`src/rtl/cache_controller_nway.sv`:
```
// N-way set-associative L1 cache controller: lookup, victim selection, writeback/allocate/invalidate over ACE.
// Optional transaction watchdog compiled in with CACHE_CTRL_ACE_TIMEOUT_EN.

module cache_way_decode #(
  parameter int WIDTH_STATE = 3
) (
  input  logic                   hit,
  input  logic [WIDTH_STATE-1:0] state,
  output logic                   eff_hit,
  output logic                   is_inv,
  output logic                   is_dirty,
  output logic                   is_unique
);
  localparam logic [WIDTH_STATE-1:0] ST_UC = WIDTH_STATE'(0);
  localparam logic [WIDTH_STATE-1:0] ST_UD = WIDTH_STATE'(1);
  localparam logic [WIDTH_STATE-1:0] ST_SD = WIDTH_STATE'(3);

  // valid encodings occupy 0..3, so everything above SD reads as I
  assign is_inv    = (state > ST_SD);
  assign eff_hit   = hit && !is_inv;
  assign is_dirty  = (state == ST_UD) || (state == ST_SD);
  assign is_unique = (state == ST_UC) || (state == ST_UD);
endmodule

module cache_controller_nway #(
  parameter int WIDTH_STATE    = 3,
  parameter int NUM_WAYS       = 4,
  parameter int WAY_W          = $clog2(NUM_WAYS),
  parameter int TIMEOUT_CYCLES = 256
) (
  input  logic                            clk,
  input  logic                            reset,
  input  logic [1:0]                      cpu_request,
  input  logic [NUM_WAYS-1:0]             way_hit,
  input  logic [NUM_WAYS*WIDTH_STATE-1:0] way_state,
  input  logic                            ace_ready,
  input  logic                            ace_shared,
  output logic                            read_req,
  output logic                            write_req,
  output logic                            invalid_req,
  output logic                            write_from_cpu,
  output logic                            write_from_interconnect,
  output logic                            state_sel,
  output logic [WIDTH_STATE-1:0]          new_state,
  output logic [WAY_W-1:0]                way_sel,
  output logic                            cache_complete,
  output logic                            cache_ready,
  output logic                            cache_error
);
  localparam logic [WIDTH_STATE-1:0] ST_UC = WIDTH_STATE'(0);
  localparam logic [WIDTH_STATE-1:0] ST_UD = WIDTH_STATE'(1);
  localparam logic [WIDTH_STATE-1:0] ST_SC = WIDTH_STATE'(2);
  localparam logic [WIDTH_STATE-1:0] ST_SD = WIDTH_STATE'(3);

  typedef enum logic [2:0] {S_IDLE, S_LOOKUP, S_WRITEBACK, S_ALLOCATE, S_INVALIDATE} fsm_t;

  typedef struct packed {
    logic read_req;
    logic write_req;
    logic invalid_req;
    logic wr_cpu;
    logic wr_ic;
    logic state_sel;
    logic complete;
    logic ready;
    logic error;
  } ctl_t;

  fsm_t                                 state_q, state_d;
  logic                                 op_write_q, op_write_d;
  logic [WAY_W-1:0]                     tgt_way_q, tgt_way_d;
  logic [WAY_W-1:0]                     rr_ptr_q, rr_ptr_d;
  logic [NUM_WAYS-1:0][WIDTH_STATE-1:0] st;
  logic [NUM_WAYS-1:0]                  eff_hit, is_inv, is_dirty, is_unique;
  logic                                 any_hit, any_inv;
  logic [WAY_W-1:0]                     hit_way, inv_way, victim;
  logic                                 timeout;
  ctl_t                                 ctl;

  assign st = way_state;

  cache_way_decode #(.WIDTH_STATE(WIDTH_STATE)) u_way [NUM_WAYS-1:0] (
    .hit       (way_hit),
    .state     (st),
    .eff_hit   (eff_hit),
    .is_inv    (is_inv),
    .is_dirty  (is_dirty),
    .is_unique (is_unique)
  );

  // lowest-index priority for both the hit way and the first invalid way
  always_comb begin
    any_hit = |eff_hit;
    any_inv = |is_inv;
    hit_way = '0;
    inv_way = '0;
    for (int k = NUM_WAYS-1; k >= 0; k--) begin
      if (eff_hit[k]) hit_way = WAY_W'(k);
      if (is_inv[k])  inv_way = WAY_W'(k);
    end
  end

  assign victim = any_inv ? inv_way : rr_ptr_q;

`ifdef CACHE_CTRL_ACE_TIMEOUT_EN
  localparam int CNT_W = $clog2(TIMEOUT_CYCLES + 1);
  logic [CNT_W-1:0] wd_cnt_q;
  logic             wait_st;

  assign wait_st = (state_q == S_WRITEBACK) || (state_q == S_ALLOCATE) || (state_q == S_INVALIDATE);
  assign timeout = wait_st && (wd_cnt_q == CNT_W'(TIMEOUT_CYCLES));

  always_ff @(posedge clk or negedge reset) begin
    if (!reset)                     wd_cnt_q <= '0;
    else if (state_d != state_q)    wd_cnt_q <= '0;
    else if (wait_st && !ace_ready) wd_cnt_q <= wd_cnt_q + 1'b1;
  end
`else
  // watchdog compiled out: the comparison is constant false
  assign timeout = (TIMEOUT_CYCLES < 0);
`endif

  always_ff @(posedge clk or negedge reset) begin
    if (!reset) begin
      state_q    <= S_IDLE;
      op_write_q <= 1'b0;
      tgt_way_q  <= '0;
      rr_ptr_q   <= '0;
    end else begin
      state_q    <= state_d;
      op_write_q <= op_write_d;
      tgt_way_q  <= tgt_way_d;
      rr_ptr_q   <= rr_ptr_d;
    end
  end

  always_comb begin
    state_d    = state_q;
    op_write_d = op_write_q;
    tgt_way_d  = tgt_way_q;
    rr_ptr_d   = rr_ptr_q;
    case (state_q)
      S_IDLE: if (!cpu_request[1]) begin
        op_write_d = cpu_request[0];
        state_d    = S_LOOKUP;
      end
      S_LOOKUP: begin
        if (any_hit) begin
          if (op_write_q && !is_unique[hit_way]) begin
            tgt_way_d = hit_way;
            state_d   = S_INVALIDATE;
          end else begin
            state_d   = S_IDLE;
          end
        end else begin
          tgt_way_d = victim;
          if (!any_inv) rr_ptr_d = rr_ptr_q + 1'b1;
          state_d   = is_dirty[victim] ? S_WRITEBACK : S_ALLOCATE;
        end
      end
      S_WRITEBACK:  if (timeout) state_d = S_IDLE; else if (ace_ready) state_d = S_ALLOCATE;
      S_ALLOCATE:   if (timeout) state_d = S_IDLE; else if (ace_ready) state_d = S_LOOKUP;
      S_INVALIDATE: if (timeout || ace_ready) state_d = S_IDLE;
      default:      state_d = S_IDLE;
    endcase
  end

  always_comb begin
    ctl       = '0;
    new_state = '0;
    way_sel   = tgt_way_q;
    if (timeout) begin
      ctl.error    = 1'b1;
      ctl.complete = 1'b1;
      ctl.ready    = 1'b1;
    end else begin
      case (state_q)
        S_IDLE: ctl.ready = 1'b1;
        S_LOOKUP: begin
          way_sel = '0;
          if (any_hit) begin
            if (!op_write_q) begin
              way_sel      = hit_way;
              ctl.complete = 1'b1;
              ctl.ready    = 1'b1;
            end else if (is_unique[hit_way]) begin
              way_sel       = hit_way;
              ctl.wr_cpu    = 1'b1;
              ctl.state_sel = 1'b1;
              new_state     = ST_UD;
              ctl.complete  = 1'b1;
              ctl.ready     = 1'b1;
            end else begin
              ctl.invalid_req = 1'b1;
            end
          end else if (is_dirty[victim]) begin
            ctl.write_req = 1'b1;
            ctl.state_sel = 1'b1;
            way_sel       = victim;
            new_state     = (st[victim] == ST_SD) ? ST_SC : ST_UC;
          end else begin
            ctl.read_req = 1'b1;
          end
        end
        S_WRITEBACK: begin
          if (ace_ready) ctl.read_req  = 1'b1;
          else           ctl.write_req = 1'b1;
        end
        S_ALLOCATE: begin
          if (ace_ready) begin
            ctl.wr_ic     = 1'b1;
            ctl.state_sel = 1'b1;
            new_state     = ace_shared ? ST_SC : ST_UC;
          end else begin
            ctl.read_req  = 1'b1;
          end
        end
        S_INVALIDATE: begin
          if (ace_ready) begin
            ctl.wr_cpu    = 1'b1;
            ctl.state_sel = 1'b1;
            new_state     = ST_UD;
            ctl.complete  = 1'b1;
            ctl.ready     = 1'b1;
          end else begin
            ctl.invalid_req = 1'b1;
          end
        end
        default: ;
      endcase
    end
  end

  assign read_req                = ctl.read_req;
  assign write_req               = ctl.write_req;
  assign invalid_req             = ctl.invalid_req;
  assign write_from_cpu          = ctl.wr_cpu;
  assign write_from_interconnect = ctl.wr_ic;
  assign state_sel               = ctl.state_sel;
  assign cache_complete          = ctl.complete;
  assign cache_ready             = ctl.ready;
  assign cache_error             = ctl.error;
endmodule

```
`config.mk`:
```
export PLATFORM = ihp-sg13g2
export DESIGN_NAME = cache_controller_nway
export DESIGN_NICKNAME = d
export VERILOG_FILES = /design/src/rtl/cache_controller_nway.sv
export SDC_FILE = /design/constraint.sdc
export NUM_CORES = 1
export LEC_CHECK = 0
export ABC_CLOCK_PERIOD_IN_PS = 1500
export BUFFER_PORTS_ARGS = -buffer_cell sg13g2_buf_1
export CAP_MARGIN = 20
export CORE_UTILIZATION = 30
export CTS_CLUSTER_SIZE = 8
export DETAILED_ROUTE_END_ITERATION = 10
export PLACE_DENSITY = 0.58
export SLEW_MARGIN = 15
export SYNTH_ARGS = -nofsm -noshare
export SYNTH_HDL_FRONTEND = slang
export SYNTH_SLANG_ARGS = --single-unit
```
`constraint.sdc`:
```
create_clock -name clk -period 1.5 [get_ports clk]
set_input_delay 0.3 -clock clk [delete_from_list [all_inputs] [get_ports clk]]
set_output_delay 0.3 -clock clk [all_outputs]
set_load 0.1 [all_outputs]
```
# Word-level counts from Yosys, hierarchy flattened
# Index checks and enable logic that the tools add are counted.
[classes]
n_eq_ne = 18
bitwise_logic = 3
magnitude_cmp = 6
n_reduce_logical = 29
add_sub_neg = 1
mux = 62
[op_table]
columns = ["op", "n"]
rows = [
  ["$mux W2", 26],
  ["$mux W3", 10],
  ["$eq A3 B2 Y1 const B", 7],
  ["$eq A3 B1 Y1 const B", 5],
  ["$logic_not A3 Y1", 5],
  ["$mux W1", 15],
  ["$pmux W3 S5", 1],
  ["$gt A3 B2 Y1 const B", 4],
  ["$pmux W1 S3", 3],
  ["$pmux W3 S3", 1],
  ["$logic_or A1 B1 Y1", 8],
  ["$ne A2 B2 Y1 const B", 4],
  ["$reduce_or A4 Y1", 2],
  ["$bmux W3 S2", 1],
  ["$lt A2 B3 Y1 const B", 2],
  ["$logic_and A1 B1 Y1", 5],
  ["$logic_not A1 Y1", 5],
  ["$bmux W1 S2", 2],
  ["$pmux W1 S2", 2],
  ["$pmux W2 S2", 1],
  ["$reduce_and A2 Y1", 2],
  ["$reduce_and A4 Y1", 1],
  ["$eq A3 B3 Y1 const B", 1],
  ["$not A1 Y1", 3],
  ["other kinds (3)", 3],
]
[word_totals]
word_cells = 123
output_inout_bits = 14
register_bits = 8

# Logic depth before layout (Yosys ltp)
# Gate-level depths: netlist of run 1.
[depth]
ltp_word = 14
depth_mapped = 7
depth_no_buf = 5

# Cells and area by module
# A second synthesis of run 1 with hierarchy kept.
[hier_totals]
cells_unflattened = 148
hier_area_um2 = 1736.3
[by_module_without_submodules]
columns = ["mod", "area_per_inst_um2", "cells_per_inst", "seq_area_each_um2", "instances"]
rows = [
  ["cache_controller_nway", 1605.6, 132, 391.9, 1],
  ["cache_way_decode", 32.7, 4, 0.0, 4],
]

# Least setup slack after synthesis of run 1
# Ideal clock, no wire load.
[synth_timing]
path_type = "flip-flop to output port"
startpoint = "reg state_q[2]"
endpoint = "out state_sel"
path_buffers = 1
t_arrival_ns = 1.714
slack_ns = -0.514
path_stages_with_launch = 7
t_required_ns = 1.200
path_cell_list = "dfrbpq_1 > buf_1 > inv_1 > nand2_1 > nor2_1 > inv_1 > nand4_1"
[synth_via]
elab_chain_cells = 2
[synth_lines]
columns = ["element", "line", "text"]
rows = [
  ["start, declared", "69", "fsm_t state_q, state_d;"],
  ["start signal, assigned", "130", "state_q <= state_d;"],
  ["$eq A3 B3 Y1, or another cell as far along", "177", "case (state_q)"],
  ["$pmux W1 S3 *", "177", ""],
  ["end, declared", "43", "output logic state_sel,"],
]
# Every way passes the cells marked *; elsewhere a longest branch is shown, timed or not.

# Worst setup path in the final report of run 1
[layout_timing]
startpoint = "in way_state[8]"
endpoint = "out invalid_req"
[layout_via]
elab_chain_cells = 12
[layout_lines]
columns = ["element", "line", "text"]
rows = [
  ["start, declared", "35", "input logic [NUM_WAYS*WIDTH_STATE-1:0] way_state,"],
  ["$gt A3 B2 Y1", "19", "assign is_inv = (state > ST_SD);"],
  ["$logic_not A1 Y1", "20", "assign eff_hit = hit && !is_inv;"],
  ["$logic_and A1 B1 Y1", "20", ""],
  ["$mux W2 (3 in series)", "98", "if (eff_hit[k]) hit_way = WAY_W'(k);"],
  ["$bmux W1 S2", "186", "end else if (is_unique[hit_way]) begin"],
  ["$mux W1 (implied by the code)", "186", ""],
  ["$mux W1", "186", ""],
  ["$mux W2", "182", "if (!op_write_q) begin"],
  ["$mux W2 *", "181", "if (any_hit) begin"],
  ["$pmux W2 S2 *", "177", ""],
  ["end, declared", "40", "output logic invalid_req,"],
]
# Every way passes the cells marked *; elsewhere a longest branch is shown, timed or not. The select of a mux whose other input is x is not followed.

==> impl_metrics.env, run 1 <==
export IMPL_status="complete, but fails checks"
export IMPL_failed_checks="negative setup slack"
export IMPL_crit_path_end_kind="primary output"
export IMPL_grt_max_degree=9
export IMPL_pwr_share_seq=0.251
export IMPL_synthCells=133
export IMPL_clk_pin_slew_ns=0.03
export IMPL_seq_area_frac_synth=0.242
export IMPL_power_switching_mw=0.867
export IMPL_path_buf_inv=2
export IMPL_synth_commonest_cells="25 x o21ai_1, 15 x nand2_1, 10 x nor2_1, 8 x dfrbpq_1, 8 x nand3_1"
export IMPL_grt_pass1_wl_um=7560
export IMPL_initialDrtViolationCount=84
export IMPL_rows=19
export IMPL_synth_top_area_share=0.242
export IMPL_grtUsageTotal=0.0549
export IMPL_dpl_hpwl_um=3790
export IMPL_finalNetCount=241
export IMPL_powerDensity_mw_per_mm2=683
export IMPL_cp_required_ns=1.20
export IMPL_cp_slowest_cell="nand3_1"
export IMPL_synth_top_flop_cell="dfrbpq_1"
export IMPL_n_fill_cell=320
export IMPL_synthesis_area_mm2=0.00162
export IMPL_grt_ovfl_total=0
export IMPL_fin_cells=217
export IMPL_dr_total_vias=1224
export IMPL_placed_cells=197
export IMPL_crit_family="simple AND/OR/NAND/NOR gates"
export IMPL_design_area_mm2=0.00271
export IMPL_intPower_mw=0.985
export IMPL_cts_root_buf="buf_4"
export IMPL_finalCriticalPeriod_ns=1.55
export IMPL_worst_slack_ns=-0.0504
export IMPL_syn_to_final_growth_pct=67.7
export IMPL_drcViolationCount=0
export IMPL_tightest_slew_ns=0.250
export IMPL_h_tree_depth=1
export IMPL_grt_pass1_vias=1213
export IMPL_cts_tree="done"
export IMPL_syn_avg_cell_area_um2=12.2
export IMPL_maxCapViolCount=0
export IMPL_clock_skew_ns=0.00206
export IMPL_antennaDiodeCount=0
export IMPL_via_per_inst=5.64
export IMPL_relSlewSlack=0.900
export IMPL_cts_hold_fix_buffers=0
export IMPL_core_area_mm2=0.00524
export IMPL_pin_count=36
export IMPL_placed_area_mm2=0.00231
export IMPL_postRouteAntennaNets=0
export IMPL_yosysTopAreaCell="dfrbpq_1"
export IMPL_wl_um=4790
export IMPL_final_hold_viol_count=0
export IMPL_power_leakage_nw=178
export IMPL_clkSinkCount=8
export IMPL_startpoint_type="input pin"
export IMPL_worstPathMaxFanout=5
export IMPL_hp_class="input pin to flip-flop"
export IMPL_clock_power_share=0.064
export IMPL_antenna_found_initial=0
export IMPL_start_util=0.309
export IMPL_place_port_buffers=33
export IMPL_drv_fanout=0
export IMPL_path_cells="buf_2 -> nand2b_1 -> nand3b_1 -> nand3_1 -> and2_1 -> o21ai_1 -> buf_8"
export IMPL_multiInputGateArea_mm2=0.00123
export IMPL_finalCritPeriodShare=1.03
export IMPL_yosysUniqueCellTypes=28
export IMPL_die_area_mm2=0.0118
export IMPL_fp_dieW_um=108
export IMPL_rsz0062_at_grt="true"
export IMPL_setup_viol=9
export IMPL_synth_area_leaders="dfrbpq_1 24%, o21ai_1 14%, nand2_1 6.7%"
export IMPL_clock_path_buffers=2
export IMPL_first_pass_iters=4
export IMPL_place_gp_congestion=0.476
export IMPL_yosysMostFrequentCell="o21ai_1"
export IMPL_pwr_share_comb=0.685
export IMPL_ir_worst_vdd_v=0.00289
export IMPL_power_switching_share=0.468
export IMPL_max_freq_mhz=645
export IMPL_numCtsBuffers=3
export IMPL_crit_arrival_ns=1.25
export IMPL_crit_path_max_incr_delay_ns=0.18
export IMPL_ys_warn_count=1
export IMPL_seqCellArea_um2=394
export IMPL_die_h_um=108
export IMPL_tap_cells=0
export IMPL_drive_gt1_frac=0.221
export IMPL_yosys_register_bits=8
export IMPL_total_power_mw=1.85
export IMPL_post_drt_wl_per_cell_um=22.1
export IMPL_clock_latency_ns=0.16
export IMPL_critPathKind="input pin to primary output"
export IMPL_report_final_slew_viol_count=0
==> cells in the final DEF (no fill, tap or decap), types with 4 or more instances in the layout <==
cell / instances
buf_1: 58
a21oi_1: 4
buf_4: 5
nand4_1: 5
nand3_1: 8
nand3b_1: 5
dfrbpq_1: 7
inv_1: 5
o21ai_1: 25
nor2b_2: 4
nor4_2: 4
nor2_1: 8
buf_2: 7
nand2b_1: 6
nand2_1: 13
buf_8: 15
==> cell type report <==
class	instances	share of cell area
multi-input combinational	114	0.453
timing repair buffer	85	0.370
sequential	8	0.145
clock buffer	3	0.0161
inverter	5	0.0100
tie	2	0.00535
==> worst min-delay path: cells and delay by family <==
kind | cells | cell delay [ns]
buffers and inverters | 1 | 0.05
AOI/OAI and AO/OA | 1 | 0.04
and+or+nand+nor | 1 | 0.03
==> kinds of logic after synthesis <==
| family | synth area share |
|---|---|
| compound gates | 0.174 |
| xor+xnor | 0.0269 |
| buf+inv | 0.0438 |
| flops | 0.242 |
| mux | 0.0584 |
| other cells | 0.00449 |
| simple gates | 0.450 |
==> through the flow <==
step                setup slack [ns]  TNS, ns  hold slack [ns]  utilization
floorplan                     -0.474    -2.44            0.278            -
global placement             -0.0566   -0.150            0.314        0.440
detailed placement           -0.0740   -0.422            0.312        0.440
CTS                          -0.0335   -0.151            0.289        0.476
global route                  -0.116   -0.978            0.307        0.517
finish                       -0.0504   -0.232            0.293        0.517
==> sequential cells by signal, indices dropped and copies added (netlist names) <==
| register | count |
|---|---|
| state_q | 3 |
| tgt_way_q | 2 |
| op_write_q | 1 |
| rr_ptr_q | 2 |
==> path summary, 6_finish.rpt <==
| kind | startpoint | endpoint | slack (ns) | depth (start not counted) |
|---|---|---|---|---|
| setup / recovery | way_state[8] | invalid_req | -0.05 | 7 |
| hold / removal | cpu_request[0] | op_write_q | 0.29 | 3 |
| setup reg to reg | state_q[1] | rr_ptr_q[0] | 0.08 | 13 |
| hold reg to reg | rr_ptr_q[1] | rr_ptr_q[1] | 0.30 | 1 |
| max in group asynchronous | reset | state_q[2] | 0.99 | 1 |
| min in group asynchronous | reset | rr_ptr_q[1] | 0.48 | 1 |
==> repair_timing <==
item / in CTS / in global routing
setup endpoints to repair: 10 / 11
setup buffers: 7 / 10
pin swaps: 7 / 15
endpoints found under the hold margin: 0 / 0
gates resized for setup: 14 / 16
==> layer usage <==
layer	up-vias	track usage	wire length (um)
Metal5	-	0	0
Metal4	0	0	112
Metal3	25	0.0773	1760
Metal2	546	0.153	2920
Metal1	653	-	-
==> power by group through the flow <==
stage / logic [mW] / registers [mW] / clock network [mW]
finish: 1.27 / 0.466 / 0.118
global route: 1.34 / 0.475 / 0.128
CTS: 1.23 / 0.467 / 0.122
detailed placement: 1.20 / 0.469 / 0
global placement: 1.18 / 0.467 / 0
floorplan: 0.788 / 0.460 / 0
Power figures use the tool's default switching activity.
==> run 2, diff against run 1 <==
==> constraint.sdc (replaced) <==
create_clock -name clk -period 1.5 [get_ports clk]
set_input_delay 0 -clock clk [delete_from_list [all_inputs] [get_ports clk]]
set_output_delay 0 -clock clk [all_outputs]
set_load 0.1 [all_outputs]
==> run 2 against run 1 <==
The flow now finishes without violations; combinational power fell by 22%; maximum frequency rose by 14%; power fell by 13%; sequential cell count did not move; global-route usage fell by 0.75 points; utilization fell by 14 points; clock power rose by 8%; die area did not move; critical path type is now flip-flop to primary output; largest cell class unchanged; highest routed layer unchanged.
==> impl_metrics.env, run 2 (synthesized netlist as in run 1, its figures left out) <==
export IMPL_start_util=0.309
export IMPL_relSlewSlack=0.833
export IMPL_max_freq_mhz=736
export IMPL_wl_um=4090
export IMPL_design_area_mm2=0.00199
export IMPL_place_gp_congestion=0.474
export IMPL_clkSinkCount=8
export IMPL_fin_tns_setup_ns=0
export IMPL_clock_skew_ns=0.00189
export IMPL_antenna_found_initial=0
export IMPL_cts_root_buf="buf_4"
export IMPL_clock_power_share=0.079
export IMPL_grt_max_degree=9
export IMPL_post_route_util=0.381
export IMPL_final_hold_viol_count=0
export IMPL_via_per_inst=6.12
export IMPL_power_switching_mw=0.815
export IMPL_n_fill_cell=369
export IMPL_seqCellArea_um2=396
export IMPL_intPower_mw=0.789
export IMPL_powerDensity_mw_per_mm2=805
export IMPL_clock_latency_ns=0.16
export IMPL_clk_pin_slew_ns=0.03
export IMPL_placed_area_mm2=0.00192
export IMPL_initialDrtViolationCount=82
export IMPL_postCtsSetupBuffers=0
export IMPL_crit_path_end_kind="primary output"
export IMPL_startpoint_type="flip-flop"
export IMPL_critPathKind="flip-flop to primary output"
export IMPL_dpl_hpwl_um=3560
export IMPL_h_tree_depth=1
export IMPL_place_port_buffers=33
export IMPL_grt_pass1_vias=997
export IMPL_finalCriticalPeriod_ns=1.36
export IMPL_report_final_slew_viol_count=0
export IMPL_reg_largest_list="state_q: 3 flops, rr_ptr_q: 2 flops, tgt_way_q: 2 flops"
export IMPL_finalCritPeriodShare=0.906
export IMPL_pin_count=36
export IMPL_fp_dieW_um=108
export IMPL_power_leakage_nw=207
export IMPL_clock_path_buffers=2
export IMPL_total_power_mw=1.60
export IMPL_antennaDiodeCount=0
export IMPL_ir_worst_vdd_v=0.00857
export IMPL_post_drt_wl_per_cell_um=23.8
export IMPL_status="finished clean"
export IMPL_power_switching_share=0.508
export IMPL_largest_reg_flops=3
export IMPL_first_pass_iters=4
export IMPL_pwr_share_comb=0.618
export IMPL_holdPathStages=4
export IMPL_finalNetCount=195
export IMPL_grt_ovfl_total=0
export IMPL_cts_tree="done"
export IMPL_drive_gt1_frac=0.122
export IMPL_postRouteAntennaNets=0
export IMPL_numCtsBuffers=3
export IMPL_drcViolationCount=0
export IMPL_crit_arrival_ns=1.36
export IMPL_drv_fanout=0
export IMPL_hp_class="input pin to flip-flop"
export IMPL_rows=19
export IMPL_dr_total_vias=1052
export IMPL_reg2reg_depth=6
export IMPL_tightest_slew_ns=0.419
export IMPL_maxCapViolCount=0
export IMPL_rsz0062_at_grt="false"
export IMPL_grtUsageTotal=0.0475
export IMPL_cp_required_ns=1.50
export IMPL_final_common_cell="buf_1"
export IMPL_syn_to_final_growth_pct=23.3
export IMPL_pwr_share_seq=0.303
export IMPL_largest_register="state_q"
export IMPL_die_h_um=108
export IMPL_worstPathMaxFanout=7
export IMPL_grt_pass1_wl_um=6460
export IMPL_core_area_mm2=0.00524
export IMPL_multiInputGateArea_mm2=0.00116
export IMPL_setup_viol=0
export IMPL_die_area_mm2=0.0118
export IMPL_layout_common_cells="28 x buf_1, 25 x o21ai_1, 15 x nand2_1, 9 x nor2_1, 8 x nand3_1"
export IMPL_tap_cells=0
[run 2: cell count changes in the layout (fill, tap and decap cells not counted), moves of 2 or more]
cell and change:
nor2b_1 +3, a21oi_1 +2, a21oi_2 -2, nor4_2 -3, nand2_2 -2, nor4_1 +3
buf_16 -3, buf_8 -14, buf_1 -30, nand2_1 +2, nor2b_2 -3, buf_4 +2
[run 2: repair_timing]
| action | CTS | global route |
|---|---|---|
| hold endpoints to repair | 1 | 0 |
| setup endpoints to repair | 0 | 4 |
| gates resized for setup | 0 | 1 |
| hold buffers | 1 | 0 |
[run 2: worst paths after layout]
path	slack, ns	endpoint	start
worst max-delay path	0.14	new_state[1]	state_q[0]
worst min-delay path	0.07	op_write_q	cpu_request[1]
worst max register to register	0.29	state_q[0]	state_q[0]
worst min register to register	0.31	rr_ptr_q[1]	rr_ptr_q[1]
max in group asynchronous	1.29	op_write_q	reset
min in group asynchronous	0.19	tgt_way_q[0]	reset
[run 2: power groups by stage]
stage	sequential [mW]	clock [mW]	combinational, mW
after global routing	0.497	0.139	1.05
after global placement	0.486	0	0.982
after floorplan	0.463	0	0.771
after detailed placement	0.487	0	0.983
after CTS	0.485	0.129	0.985
final	0.486	0.127	0.991
[run 2: area by class of cell]
type	count	share of cell area
multi-input cells	114	0.581
clock buffers	4	0.0255
repair buffers	39	0.175
flip-flops and latches	8	0.198
tie cells	2	0.00728
inverters	5	0.0136
[run 2: worst max-delay path, cell delays in order (launching register included)]
cell and delay, ns:
dfrbpq_2 0.22, nand2b_1 0.20, nor4_2 0.14, buf_1 0.17, nand3_1 0.15, o21ai_1 0.12, buf_4 0.19
[run 2: per-stage QoR]
step           instances  worst slack [ns]  hold slack, ns
6_report             172             0.142          0.0671
5_1_grt              172           0.00406           0.110
4_1_cts              172             0.137          0.0701
3_5_place_dp         167             0.310           0.180
3_3_place_gp         167             0.360           0.168
2_1_floorplan        134          -0.00562          0.0956
[run 2: metal layers]
metal | vias to the layer above | part of all wire | GRT usage | wire (um)
Metal1 | 563 | - | - | -
Metal2 | 471 | 0.60 | 0.137 | 2460
Metal3 | 18 | 0.38 | 0.0629 | 1550
Metal4 | 0 | 0.019 | 0 | 78
Metal5 | - | 0 | 0 | 0
==> run 3, diff against run 2 <==
--- a/config.mk
+++ b/config.mk
@@ -8,10 +8,12 @@
 export ABC_CLOCK_PERIOD_IN_PS = 1500
 export BUFFER_PORTS_ARGS = -buffer_cell sg13g2_buf_1
 export CAP_MARGIN = 20
-export CORE_UTILIZATION = 30
+export CORE_AREA = 18 18 81 84
 export CTS_CLUSTER_SIZE = 8
 export DETAILED_ROUTE_END_ITERATION = 10
-export PLACE_DENSITY = 0.58
+export DIE_AREA = 0 0 99 102
+export PLACE_DENSITY = 0.74
+export SKIP_CTS_REPAIR_TIMING = 1
 export SLEW_MARGIN = 15
 export SYNTH_ARGS = -nofsm -noshare
 export SYNTH_HDL_FRONTEND = slang
==> run 3 against run 2 <==
Setup slack better by 0.0033 ns; critical endpoint is now new_state[0]; register-to-register slack hardly changed; maximum frequency is 0.25% higher; die area is 14% lower; critical path depth stayed put; final cell count is 0.58% lower; final area is 1.8% lower; first-iteration DRC count is 7.3% lower; largest power group unchanged; combinational power is 0.9% lower.
==> impl_metrics.env, run 3 (synthesized netlist as in run 1, its figures left out) <==
export IMPL_fp_dieW_um=99
export IMPL_startpoint_type="flip-flop"
export IMPL_status="finished clean"
export IMPL_clkSinkCount=8
export IMPL_finalCritPeriodShare=0.903
export IMPL_place_gp_congestion=0.473
export IMPL_final_common_cell="buf_1"
export IMPL_place_ws_ns=0.338
export IMPL_tightest_slew_ns=0.419
export IMPL_rsz0062_at_grt="false"
export IMPL_syn_to_final_growth_pct=21.1
export IMPL_wl_metal3_um=1520
export IMPL_total_power_mw=1.56
export IMPL_pin_count=36
export IMPL_grt_max_degree=9
export IMPL_die_area_mm2=0.0101
export IMPL_finalCriticalPeriod_ns=1.36
export IMPL_setup_viol=0
export IMPL_crit_path_end_kind="primary output"
export IMPL_first_pass_iters=4
export IMPL_cp_required_ns=1.50
export IMPL_crit_arrival_ns=1.36
export IMPL_powerDensity_mw_per_mm2=796
export IMPL_via_per_inst=6.09
export IMPL_clock_path_buffers=2
export IMPL_power_leakage_nw=135
export IMPL_postRouteAntennaNets=0
export IMPL_drv_fanout=0
export IMPL_clk_pin_slew_ns=0.05
export IMPL_worst_slack_ns=0.145
export IMPL_clock_latency_ns=0.15
export IMPL_rows=17
export IMPL_drcViolationCount=0
export IMPL_largest_reg_flops=3
export IMPL_grt_pass1_wl_um=6570
export IMPL_maxCapViolCount=0
export IMPL_largest_register="state_q"
export IMPL_start_util=0.403
export IMPL_antennaDiodeCount=0
export IMPL_place_port_buffers=33
export IMPL_initialDrtViolationCount=76
export IMPL_final_hold_viol_count=0
export IMPL_dpl_hpwl_um=3540
export IMPL_ir_worst_vdd_v=0.00473
export IMPL_dr_total_vias=1041
export IMPL_core_area_mm2=0.00401
export IMPL_n_fill_cell=258
export IMPL_numCtsBuffers=3
export IMPL_grtUsageTotal=0.0572
export IMPL_layout_common_cells="27 x buf_1, 25 x o21ai_1, 15 x nand2_1, 10 x buf_2, 9 x nor2_1"
export IMPL_die_h_um=102
export IMPL_cts_root_buf="buf_2"
export IMPL_critPathKind="flip-flop to primary output"
export IMPL_drive_gt1_frac=0.117
export IMPL_max_freq_mhz=738
export IMPL_post_drt_wl_per_cell_um=23.7
export IMPL_wl_metal2_um=2470
export IMPL_finalNetCount=194
export IMPL_tap_cells=0
export IMPL_reg_largest_list="state_q: 3 flops, rr_ptr_q: 2 flops, tgt_way_q: 2 flops"
export IMPL_worstPathMaxFanout=7
export IMPL_h_tree_depth=1
export IMPL_cts_tree="done"
export IMPL_antenna_found_initial=0
export IMPL_grt_pass1_vias=1025
export IMPL_hp_class="input pin to flip-flop"
export IMPL_report_final_slew_viol_count=0
export IMPL_wl_metal4_um=58
export IMPL_grt_ovfl_total=0
export IMPL_clock_skew_ns=0.00151
export IMPL_relSlewSlack=0.833
export IMPL_wl_um=4050
==> run 3: area by class of cell <==
type / instances / area [um2] / share of cell area
multi-input combinational: 114 / 1150 / 0.588
tie: 2 / 14.5 / 0.00741
clock buffer: 4 / 34.5 / 0.0176
inverter: 5 / 27.2 / 0.0139
sequential: 8 / 396 / 0.202
timing repair buffer: 38 / 336 / 0.171
==> run 3: critical path, cell delays in order (launching register included) <==
cell	delay, ns
dfrbpq_2	0.22
nand2b_1	0.18
nor3_1	0.25
nor2b_1	0.16
o21ai_1	0.09
nand2_1	0.07
buf_2	0.23
==> run 3: layer usage <==
metal	vias to the layer above	global-route usage	share of wire
Metal2	462	0.159	0.61
Metal5	-	0	0.00025
Metal1	559	-	-
Metal3	18	0.0780	0.38
Metal4	2	0	0.014
==> run 3: power breakdown <==
part	internal, mW	total [mW]	switching [mW]
logic	0.285	0.982	0.697
registers	0.414	0.484	0.0693
clock network	0.0470	0.0929	0.0458
==> run 3: final timing paths <==
kind / start / endpoint / slack, ns / cells after the start
max: state_q[1] / new_state[0] / 0.14 / 6
max reg2reg: state_q[1] / state_q[0] / 0.30 / 6
max in group asynchronous: reset / tgt_way_q[1] / 1.28 / 1
min in group asynchronous: reset / state_q[1] / 0.20 / 1
min: cpu_request[1] / op_write_q / 0.07 / 4
min reg2reg: rr_ptr_q[1] / rr_ptr_q[1] / 0.33 / 1
==> run 3: through the flow <==
step	cells	setup TNS, ns	util	hold WS [ns]	area, um2
after detailed placement	166	0	0.476	0.165	1910
after CTS	170	0	0.484	0.000636	1940
after floorplan	134	-0.00990	-	0.0956	1630
after global routing	171	0	0.488	0.0681	1960
final	171	0	0.488	0.0741	1960
after global placement	166	0	0.476	0.165	1910
